**src/rtl/cpu_ctrl_pkg.sv**
```systemverilog
// Shared definitions for the accumulator computer run controller:
// sequencer states, default widths and instruction field positions.
package cpu_ctrl_pkg;

    localparam int DEF_ADDR_W  = 4;
    localparam int DEF_INSTR_W = 9;
    localparam int DEF_CNT_W   = 16;

    // Instruction layout seen by the datapath decoder: opcode on top,
    // operand/address field below it.
    localparam int OPC_HI = 8;
    localparam int OPC_LO = 5;
    localparam int ARG_HI = 4;
    localparam int ARG_LO = 0;

    typedef enum logic [1:0] {
        ST_IDLE  = 2'd0,
        ST_FETCH = 2'd1,
        ST_EXEC  = 2'd2,
        ST_HALT  = 2'd3
    } state_t;

endpackage

```
**src/rtl/cpu_run_ctrl.sv**
```systemverilog
// Run/step/breakpoint sequencer: owns pc and ir, issues one exec_en
// per instruction and counts retired instructions (saturating).
module cpu_run_ctrl
    import cpu_ctrl_pkg::*;
#(
    parameter int ADDR_W  = DEF_ADDR_W,
    parameter int INSTR_W = DEF_INSTR_W,
    parameter int CNT_W   = DEF_CNT_W
) (
    input  logic               clk,
    input  logic               rst_n,
    input  logic               start,
    input  logic               step,
    input  logic               halt_req,
    input  logic               bp_en,
    input  logic [ADDR_W-1:0]  bp_addr,
    input  logic [INSTR_W-1:0] im_data,
    output logic [ADDR_W-1:0]  pc,
    output logic [INSTR_W-1:0] ir,
    output logic               exec_en,
    output logic               busy,
    output logic               halted,
    output logic               bp_hit,
    output logic [CNT_W-1:0]   retired
);

    state_t state;
    state_t state_nx;
    logic   run_mode;
    logic   bp_skip;
    logic   bp_match;
    logic   go;

    // A fresh resume skips the breakpoint once so the stopped
    // instruction itself can execute.
    assign bp_match = bp_en && (pc == bp_addr) && !bp_skip;
    assign go       = !halt_req && (step || start);

    // State register.
    always_ff @(posedge clk or negedge rst_n) begin
        if (!rst_n) begin
            state <= ST_IDLE;
        end else begin
            state <= state_nx;
        end
    end

    // Next-state decode; halt_req outranks step, step outranks start.
    always_comb begin
        state_nx = state;
        unique case (state)
            ST_IDLE, ST_HALT: begin
                if (go) state_nx = ST_FETCH;
            end
            ST_FETCH: begin
                if (halt_req)      state_nx = ST_HALT;
                else if (bp_match) state_nx = ST_HALT;
                else               state_nx = ST_EXEC;
            end
            ST_EXEC: begin
                if (halt_req || !run_mode) state_nx = ST_HALT;
                else                       state_nx = ST_FETCH;
            end
            default: state_nx = ST_IDLE;
        endcase
    end

    // Status outputs decode straight from the state register.
    always_comb begin
        exec_en = (state == ST_EXEC);
        busy    = (state == ST_FETCH) || (state == ST_EXEC);
        halted  = (state == ST_HALT);
    end

    // Sequencer datapath: pc, ir, mode flags, breakpoint status, counter.
    always_ff @(posedge clk or negedge rst_n) begin
        if (!rst_n) begin
            pc       <= '0;
            ir       <= '0;
            run_mode <= 1'b0;
            bp_skip  <= 1'b0;
            bp_hit   <= 1'b0;
            retired  <= '0;
        end else begin
            unique case (state)
                ST_IDLE, ST_HALT: begin
                    if (go) begin
                        run_mode <= !step;
                        bp_skip  <= 1'b1;
                        bp_hit   <= 1'b0;
                    end
                end
                ST_FETCH: begin
                    if (!halt_req) begin
                        if (bp_match) begin
                            bp_hit <= 1'b1;
                        end else begin
                            ir      <= im_data;
                            bp_skip <= 1'b0;
                        end
                    end
                end
                ST_EXEC: begin
                    pc <= pc + 1'b1;
                    if (retired != {CNT_W{1'b1}}) begin
                        retired <= retired + 1'b1;
                    end
                end
                default: ;
            endcase
        end
    end

endmodule

```
**config.mk**
```make
export PLATFORM = ihp-sg13g2
export DESIGN_NAME = cpu_run_ctrl
export DESIGN_NICKNAME = d
export VERILOG_FILES = /design/src/rtl/cpu_ctrl_pkg.sv /design/src/rtl/cpu_run_ctrl.sv
export SDC_FILE = /design/constraint.sdc
export NUM_CORES = 1
export LEC_CHECK = 0
export BUFFER_PORTS_ARGS = -buffer_cell sg13g2_buf_2
export CAP_MARGIN = 30
export CELL_PAD_IN_SITES_DETAIL_PLACEMENT = 1
export CELL_PAD_IN_SITES_GLOBAL_PLACEMENT = 2
export CORE_ASPECT_RATIO = 0.8
export CORE_MARGIN = 24
export CORE_UTILIZATION = 34
export DETAILED_ROUTE_END_ITERATION = 12
export GPL_TIMING_DRIVEN = 0
export PLACE_DENSITY_LB_ADDON = 0.1
export SYNTH_ARGS = -nofsm -noshare
export SYNTH_HDL_FRONTEND = slang
export SYNTH_SLANG_ARGS = --single-unit
```
**constraint.sdc**
```tcl
create_clock -name clk -period 1.4 [get_ports clk]
set_input_delay 0.35 -clock clk [delete_from_list [all_inputs] [get_ports clk]]
set_output_delay 0.35 -clock clk [all_outputs]
set_load 0.01 [all_outputs]
```
==> summary.md, run 1 <==
| Metric | Value |
|---|---|
| Final setup vio count | 0 |
| Worst Max-Slew Pin Slew | 0.244 ns |
| Synth unique cells | 27 |
| Global placer's final weighted congestion | about 0.50 |
| Unrepaired setup endpoints after global routing | false |
| Worst Path Arrival | 0.95 ns |
| IO Count | 52 |
| Sequential Power Share | 61.8% |
| Combinational share of power | a little over a fifth |
| Initial antenna violation count | 0 |
| Port Buffers | 51 |
| First-pass GRT wire length | approximately 9.2 mm |
| Post-synth top area share | 59.0% |
| Die area | ~19,000 sq um |
| Drt pass-1 iters | 4 |
| Antenna fix cells | 0 |
| Clock power share | 16.2% |
| Metal2 Routed Length | roughly 3.3 mm |
| Max_cap viols | 0 |
| Crit-path max FO | 8 |
| Worst r2r dst | ir[0] |
| Slew Limit Fails | 0 |
| Placed cell areas | 3350 sq um |
| Initial Utilization | a little under two fifths |
| Critical path, cell by cell | nand2b_2 -> inv_2 -> buf_1 -> buf_8 -> buf_2 |
| Fmax | approximately 770 MHz |
| Core footprint | approximately 7700 sq um |
| Nets | 235 |
| Crit Reg-Reg Startpoint | pc[2] |
| DRC | 0 |
| Cts hold-fix bufs | 0 |
| Post-synthesis register bit count | 34 |
| Synth Net Count | 162 |
| PD cells | ~850 nW/um^2 |
| Syn avg cell area | 19.8 sq um |
| Commonest non-fill, non-tap cells in the layout | buf_2 (52), dfrbpq_1 (34), a21oi_1 (14) |
| WP data required | ~1.1 ns |
| R2R depth | 6 |
| Vias in the first global route | 1,390 |
| Via Count | around 1,300 |
| Minimum clock period | 1.30 ns |
| Syn Inst Count | 143 |
| Crit path largest cell delay | 0.21 ns |
| Per-cell routed wire length | 28.3 um |
| Worst path slowest cell | dfrbpq_1 |
| CTS Root Cell | buf_4 |
| Clk sinks | 34 |
| Final Hold Fails | 0 |
| Fin util | 46.1% |
| Setup CP Type | reg -> out |
| CP endpoint kind | primary output |
| Clock Pin Slew Worst Setup and Hold Paths | 0.04 ns |
| Top post-synthesis cells by area | dfrbpq_1 (59%), mux2_1 (6.4%), a21oi_1 (4.5%), xnor2_1 (4.1%), nor2_1 (3.1%) |
| Num CTS Buffers | 9 |
| Min-Delay Path Depth | 2 |
| Clock insertion delay at the later pin of the skew report | 0.23 ns |
| Dpl hpwl | ~5 mm |
| Global Route Usage Sum | 4.53% |
| Metal3 Wirelength | 2.86 mm |
| Rows | 20 |
| CTS H-Tree Depth | 3 |
| Final period utilization | 92.8% |
| Internal | 2320 uW |
| Fillers | 523 |
| DRT iter0 DRCs | 61 |
| Sequential area share after synthesis | 59.0% |
| Synthesis Warnings | 1 |
| Routed wire length | 6.24 mm |
| Buf+Inv Stages, Crit Path | 4 |
| Share of layout cells above drive strength 1 | between 30 and 40% |
| Area growth, synth to finish | 25.6% |
| Die X | 150 um |
| Worst Hold Class | in -> reg |
| Max-fanout violation count | 0 |
| Die Y | 130 um |
| GRT Residual Overflow | 0 |
| DR vias/cell | 5.70 |
| Flop2flop setup slack | 0.15 ns |
| Clk buf depth | 2 |
| Most common cell after layout, fill and taps aside | buf_2 |
| Fin cells | between 200 and 250 |
| Crit start category | flop |
| Post-route design area | 3550 sq um |
| Slew margin rel. | roughly nine tenths |
| Status | finished, final reports clean |
| Delay-heaviest family, CP | buffers and inverters |
| Leakage | around 0.26 uW |
| Metal4 Wirelength | 40 um |
| Sw frac | 23.3% |
| Psw | 706 uW |
| Routed Antenna Nets | 0 |
| Hold EP | run_mode |
| Yosys top cell by area | dfrbpq_1 |
| Largest net degree at the start of global routing | 9 |
| Hold_sp | step |
| CTS tree | done |
| Max IR drop VDD | slightly above 0.007 V |
| Max Clock Skew | 0.00510 ns |
| WHS | approximately 0.26 ns |
| Number of well taps | 0 |
| Post-Syn Area | 2830 sq um |
| Placed Cells incl. Taps | 202 |
## power by group through the flow
stage          Combinational (uW)  Sequential [uW]  Clock [uW]
2_1_floorplan                 297             1900           0
3_3_place_gp                  655             1870           0
3_5_place_dp                  677             1890           0
4_1_cts                       686             1870         507
5_1_grt                       752             1900         548
6_report                      667             1870         489
## sequential cells by signal, indices dropped and copies added (netlist names)
| signal | cells |
|---|---|
| bp_hit | 1 |
| run_mode | 1 |
| ir | 9 |
| state | 2 |
| retired | 16 |
| pc | 4 |
| bp_skip | 1 |
## layout make-up
type,count,area [sq um],share of cell area (%)
flip-flops and latches,34,1670,46.9
multi-input cells,101,1100,31.1
repair buffers,62,561,15.8
clock buffers,9,131,3.68
inverters,6,34.5,0.971
clock inverters,6,32.7,0.920
plain buffers,2,21.8,0.613
## Yosys cell counts (all sizes together)
cell type	instances
dfrbpq	34
a21oi	14
nor2	12
mux2	10
xnor2	8
nand2	7
nand3	7
nor2b	7
inv	6
nor3	6
nand2b	5
nand4	5
and2	4
and3	3
nor4	3
xor2	3
a21o	2
and4	2
buf	2
o21ai	1
or2	1
or3	1
## worst reg2reg max path: cells and delay by family, from the launching register on
kind | cells | stage delay [ns]
AOI/OAI and AO/OA | 1 | 0.16
xor gates and xnor gates | 1 | 0.12
buffers and inverters | 2 | 0.25
DFF | 1 | 0.21
muxes | 1 | 0.19
and+or+nand+nor | 1 | 0.20
## per-stage QoR
step	TNS, ns	total power [uW]	setup slack (ns)
final	0	3030	0.101
after CTS	0	3060	0.0342
after floorplan	0	2200	0.257
after global routing	0	3200	0.000345
after global placement	0	2530	0.0857
after detailed placement	-0.964	2560	-0.135
## cell families after synthesis
logic type / Yosys count / synth area share (%)
AOI/OAI and AO/OA: 17 / 5.72
xor gates and xnor gates: 11 / 5.65
buffers and inverters: 8 / 1.99
DFF: 34 / 59.0
muxes: 10 / 6.42
and+or+nand+nor: 63 / 21.3
## metal layers
metal	GRT usage, %	share of wire (%)	up-vias
Metal1	-	-	676
Metal2	11.0	53	563
Metal4	0	0.64	0
Metal5	0	0	-
Metal3	7.53	46	14
## worst max path at each step
stage | from | to | slack (ns) | cells past startpoint
after floorplan | bp_addr[2] | ir[0] | 0.26 | 5
after global placement | bp_addr[2] | ir[4] | 0.09 | 6
after detailed placement | bp_addr[2] | ir[5] | -0.14 | 7
after CTS | state[0] | exec_en | 0.03 | 5
after global routing | state[0] | exec_en | 0.0003 | 5
final | state[0] | exec_en | 0.10 | 5
## repair_timing
action / 4_1_cts / 5_1_grt
hold endpoints to repair: 0 / 0
setup buffers: 1 / 2
setup endpoints to repair: 1 / 9
resized for setup: 1 / 3
pin swaps: 0 / 1
(Power assumes the default switching activity.)
==> run 2, diff against run 1 <==
ABC_AREA = 1   (was not set)
==> run 2 against run 1 <==
The flow now finishes with violations (setup timing). Wire length grew 32%. Sequential power shrank 3%. Cell count increased by 40%. Maximum frequency down 22%. Global-route usage is 1.1 points higher. Core utilization increased by 5.0 points. Critical endpoint is now retired[13].
==> summary.md, run 2 <==
| Metric | Value |
|---|---|
| Status | finished, violations left |
| Failing checks | setup timing |
| Global placer's final weighted congestion | 0.496 |
| Port Buffers | 51 |
| Worst Max-Slew Pin Slew | between 0.2 and 0.3 ns |
| Worst Path Arrival | between 1.5 and 2 ns |
| Reg with most FFs | retired |
| Sequential area share after synthesis | 53.7% |
| Worst Hold Class | reg -> reg |
| Vias in the first global route | 1,803 |
| Synthesis Warnings | 1 |
| Unrepaired setup endpoints after global routing | true |
| WHS | 0.299 ns |
| Die area | 20,700 sq um |
| Routed wire length | 8.24 mm |
| Crit-path max FO | 3 |
| Post-Syn Area | 3100 sq um |
| Setup CP Type | reg -> reg |
| CTS tree | done |
| DRC | 0 |
| WP data required | 1.51 ns |
| Max Clock Skew | approximately 0.0086 ns |
| Internal | roughly 2500 uW |
| Top_reg_cell synth | dfrbpq_1 |
| Final period utilization | 119% |
| PD cells | roughly 800 nW/um^2 |
| Max-fanout violation count | 0 |
| DR vias/cell | 5.40 |
| Crit start category | flop |
| Rows | 21 |
| Clock power share | 14.5% |
| Synth Net Count | 202 |
| Most common cell after layout, fill and taps aside | buf_2 |
| Placed Cells incl. Taps | 246 |
| Initial Utilization | 36.7% |
| Fillers | slightly above 600 |
| Routed Antenna Nets | 0 |
| CP endpoint kind | flop |
| Nets | approximately 320 |
| Final WS setup | -0.261 ns |
| Slew margin rel. | around 90% |
| Commonest non-fill, non-tap cells in the layout | buf_2 (56), buf_1 (50), nand3_1 (33) |
| Clk buf depth | 2 |
| Most common cell in the netlist | dfrbpq_1 |
| Per-cell routed wire length | approximately 27 um |
| Sw frac | 26.0% |
| Core footprint | 8460 sq um |
| Yosys top cell by area | dfrbpq_1 |
| Die X | 155 um |
| Largest net degree at the start of global routing | 9 |
| Leakage | 0.251 uW |
| CTS Root Cell | buf_4 |
| Number of well taps | 0 |
| Psw | 890 uW |
| Sequential Power Share | 53.2% |
| Final Hold Fails | 0 |
| Syn Inst Count | 183 |
| First-pass GRT wire length | 12.4 mm |
| Area growth, synth to finish | 39.4% |
| CP dominant cell by count | nor3_2 |
| Num CTS Buffers | 9 |
| Fin cells | 307 |
| Minimum clock period | 1.66 ns |
| Via Count | 1,657 |
| Fmax | 602 MHz |
| IO Count | 52 |
| Largest register FFs | 16 |
| GRT Residual Overflow | 0 |
| Clock insertion delay at the later pin of the skew report | roughly 0.23 ns |
| Dpl hpwl | between 5 and 6 mm |
| Clock Pin Slew Worst Setup and Hold Paths | 0.04 ns |
| Clk sinks | 34 |
| CTS H-Tree Depth | 3 |
| Max IR drop VDD | 0.0121 V |
| Post-synthesis register bit count | 34 |
| Syn avg cell area | 17.0 sq um |
| Largest registers | retired x16, ir x9, pc x4 |
| Die Y | about 130 um |
| Final setup vio count | 16 |
| Combinational share of power | 32.3% |
| Top post-synthesis cells by count | dfrbpq_1 (34), nand3_1 (33), nand2_1 (25) |
| Share of layout cells above drive strength 1 | 30.3% |
| Post-synth top area share | between 50% and 60% |
| Initial antenna violation count | 0 |
| Top post-synthesis cells by area | dfrbpq_1 (54%), nand3_1 (9.6%), nand2_1 (5.8%), mux2_1 (5.3%), xnor2_1 (3.7%) |
| Worst path slowest cell | dfrbpq_2 |
| Pre-CTS WS | -0.928 ns |
| Critical path, cell by cell | inv_1 -> nor3_2 -> nand4_1 -> buf_2 -> nor3_2 -> nand4_1 -> buf_4 -> buf_1 -> nor3_2 -> nand3_1 -> buf_4 -> buf_2 -> nand3_1 -> nand2_1 |
| Antenna fix cells | 0 |
| Drt pass-1 iters | 4 |
| Slew Limit Fails | 0 |
| DRT iter0 DRCs | 73 |
| Crit path largest cell delay | 0.19 ns |
| Max_cap viols | 0 |
| Global Route Usage Sum | 5.62% |
| Synth unique cells | 19 |
-- run 2: per-layer routing --
| layer | routed length (um) | vias to the layer above | global-route usage [%] |
|---|---|---|---|
| Metal2 | 4580 | 753 | 14.5 |
| Metal3 | 3550 | 29 | 8.65 |
| Metal1 | - | 875 | - |
| Metal5 | 0 | - | 0 |
| Metal4 | 99 | 0 | 0 |
-- run 2: stage by stage --
| step | instance area [sq um] | TNS (ns) | total power, uW | utilization (%) |
|---|---|---|---|---|
| after floorplan | 3110 | -2.92 | 2350 | - |
| after global placement | 3570 | -8.86 | 2710 | 42.2 |
| after detailed placement | 3660 | -13.26 | 2770 | 43.2 |
| after CTS | 4270 | -3.09 | 3410 | 50.5 |
| after global routing | 4330 | -6.19 | 3610 | 51.1 |
| final | 4330 | -3.42 | 3420 | 51.1 |
-- run 2: kinds of logic after synthesis --
kind of cell           count (synthesis)  synth area share, %
flip-flops                            34                 53.7
XOR/XNOR                              14                 6.55
AO/OA/AOI/OAI                         13                 3.80
multiplexers                           9                 5.26
AND/OR/NAND/NOR                       86                 24.1
buffers and inverters                 27                 6.61
-- run 2: layout make-up --
| class | instances | area (sq um) | area share (%) |
|---|---|---|---|
| flip-flops and latches | 34 | 1670 | 38.7 |
| plain buffers | 6 | 99.8 | 2.31 |
| multi-input cells | 122 | 1260 | 29.2 |
| repair buffers | 109 | 1010 | 23.3 |
| inverters | 21 | 116 | 2.68 |
| clock inverters | 6 | 32.7 | 0.755 |
| clock buffers | 9 | 131 | 3.02 |
-- run 2: worst max-delay path: cells and delay by family, from the launching register on --
kind	cells	cell delay [ns]
buffers and inverters	6	0.56
DFF	1	0.19
and+or+nand+nor	8	0.80
-- run 2: what timing repair did --
| item | 4_1_cts | 5_1_grt |
|---|---|---|
| hold buffers | 0 | 0 |
| gates resized for setup | 21 | 10 |
| cloned | 0 | 0 |
| endpoints found under the hold margin | 0 | 0 |
| setup buffers | 67 | 6 |
| setup endpoints to repair | 17 | 24 |
| pin swaps | 18 | 15 |
-- run 2: worst paths after layout --
check,start,end,slack (ns),cells after the start
setup / recovery,retired[2],retired[13],-0.26,14
max in group asynchronous,rst_n,ir[6],0.51,4
hold / removal,bp_hit,bp_hit,0.30,2
hold reg to reg,bp_hit,bp_hit,0.30,2
min in group asynchronous,rst_n,pc[3],0.65,3
setup reg to reg,retired[2],retired[13],-0.26,14
-- run 2: power by group through the flow --
stage	Combinational [uW]	Clock [uW]	Sequential [uW]
3_3_place_gp	880	0	1830
2_1_floorplan	484	0	1870
3_5_place_dp	923	0	1840
4_1_cts	1080	505	1820
5_1_grt	1210	554	1840
6_report	1100	497	1820
==> run 3, diff against run 2 <==
CORE_ASPECT_RATIO = not set   (was 0.8)
PLACE_DENSITY = 0.87   (was not set)
PLACE_DENSITY_LB_ADDON = not set   (was 0.1)
==> run 3 against run 2 <==
The run still ends with setup timing unresolved. Clock power grew 1%. Sequential power barely moved. Core utilization shrank 2.3 points. Maximum frequency rose by 4.8%. Cell area fell by 2.1%. Global-route usage is 0.27 points lower. First-iteration DRC count up 15%. Non-clock buffer count decreased by 13. Critical path type unchanged.
==> summary.md, run 3 (synthesis gave the netlist of run 2 again) <==
| Metric | Value |
|---|---|
| Drt pass-1 iters | 4 |
| Nets | 309 |
| Max Clock Skew | slightly below 0.005 ns |
| Number of well taps | 0 |
| Clk sinks | 34 |
| Pre-CTS WS | -0.883 ns |
| Fmax | around 630 MHz |
| Clock Pin Slew Worst Setup and Hold Paths | about 0.04 ns |
| Failing checks | setup timing |
| Routed Antenna Nets | 0 |
| Initial Utilization | a little over a third |
| Minimum clock period | ~1.6 ns |
| Crit-path max FO | 8 |
| Worst Hold Class | reg -> reg |
| CTS H-Tree Depth | 3 |
| Crit start category | flop |
| Via Count | 1,551 |
| Num CTS Buffers | 9 |
| GRT Residual Overflow | 0 |
| Commonest non-fill, non-tap cells in the layout | buf_2 (55), buf_1 (38), nand3_1 (33) |
| Worst Path Arrival | 1.70 ns |
| CTS Root Cell | buf_4 |
| Per-cell routed wire length | 25.9 um |
| Rows | 24 |
| Share of layout cells above drive strength 1 | 29.8% |
| Unrepaired setup endpoints after global routing | true |
| Dpl hpwl | 5.59 mm |
| CP endpoint kind | flop |
| Area growth, synth to finish | 36.5% |
| IO Count | 52 |
| Max_cap viols | 0 |
| Most common cell after layout, fill and taps aside | buf_2 |
| TNS Setup | -2.52 ns |
| Slew margin rel. | 90.3% |
| Status | finished, violations left |
| First-pass GRT wire length | 11.8 mm |
| Clk buf depth | 2 |
| Final WS setup | -0.185 ns |
| Max-fanout violation count | 0 |
| CTS tree | done |
| Metal3 Use GR | 7.45% |
| WP data required | approximately 1.5 ns |
| Metal4 GRT Util | 0% |
| Cts hold-fix bufs | 0 |
| Final setup vio count | 15 |
| DRT iter0 DRCs | 84 |
| Clock insertion delay at the later pin of the skew report | 0.23 ns |
| Final period utilization | 113% |
| Antenna fix cells | 0 |
| Max IR drop VDD | 0.0174 V |
| Initial antenna violation count | 0 |
| Port Buffers | 51 |
| Reg with most FFs | retired |
| Die X | 144 um |
| Global placer's final weighted congestion | approximately 0.49 |
| Global Route Usage Sum | under 10% |
| Final Hold Fails | 0 |
| Routed wire length | about 7.6 mm |
| Setup CP Type | reg -> reg |
| DRC | 0 |
| Vias in the first global route | 1,704 |
| Metal2 GRT Util | 14.8% |
| PD cells | between 800 and 900 nW/um^2 |
| Largest registers | retired x16, ir x9, pc x4 |
| Slew Limit Fails | 0 |
| Die area | 20,600 sq um |
| Die Y | 144 um |
| GR peak layer | Metal2 |
| DR vias/cell | 5.26 |
| Largest net degree at the start of global routing | 9 |
| Leakage | about 0.27 uW |
| Core footprint | around 8700 sq um |
| Largest register FFs | 16 |
| Worst Max-Slew Pin Slew | ~0.24 ns |
[run 3: cell count changes in the layout (fill, tap and decap cells not counted), moves of 2 or more]
cell     previous run  this run
buf_1              50        38
nor2_1              6         9
nor2_2              5         2
nor2b_2             2         0
nor2b_1             4         6
[run 3: repair_timing]
item	CTS	global route
pin swaps	18	17
gates resized for setup	19	8
endpoints found under the setup margin	17	24
cloned	0	0
setup buffers	37	8
[run 3: power breakdown]
| group | internal (uW) | switching, uW | total, uW |
|---|---|---|---|
| Sequential | 1710 | 113 | 1820 |
| Combinational | 593 | 525 | 1120 |
| Clock | 256 | 248 | 504 |
| Total | 2560 | 886 | 3440 |
[run 3: area by class of cell]
type,instances,area (sq um)
fillers,615,4430
flip-flops and latches,34,1670
multi-input cells,122,1240
repair buffers,96,929
clock buffers,10,138
inverters,21,118
plain buffers,6,99.8
clock inverters,6,32.7
[run 3: routing by layer]
metal | vias to the layer above | routed length [um]
Metal4 | 0 | 61
Metal5 | - | 0
Metal2 | 692 | 4570
Metal3 | 13 | 3000
Metal1 | 846 | -
[run 3: path summary, 6_finish.rpt]
kind / from / depth (start not counted) / to / slack (ns)
max: retired[2] / 13 / retired[3] / -0.19
min: bp_hit / 2 / bp_hit / 0.31
max reg2reg: retired[2] / 13 / retired[3] / -0.19
min reg2reg: bp_hit / 2 / bp_hit / 0.31
max in group asynchronous: rst_n / 4 / bp_skip / 0.35
min in group asynchronous: rst_n / 2 / retired[5] / 0.47
[run 3: through the flow]
stage               area, sq um  utilization [%]  total power (uW)  hold WS (ns)  cells
global placement           3570             41.2              2710         0.295    234
detailed placement         3650             42.1              2780         0.299    245
CTS                        4190             48.3              3440         0.306    294
floorplan                  3110                -              2350         0.278    183
global route               4230             48.9              3650         0.293    295
finish                     4230             48.9              3440         0.306    295
[run 3: critical path, cell delays in order (launching register included)]
cell and delay (ns):
dfrbpq_2 0.20, inv_2 0.04, nor3_2 0.12, nand4_1 0.12
buf_4 0.11, nor3_2 0.09, nand4_1 0.12, buf_2 0.13
nor3_2 0.10, nand3_1 0.14, buf_4 0.13, buf_16 0.08
nand3_1 0.05, nand2_1 0.06
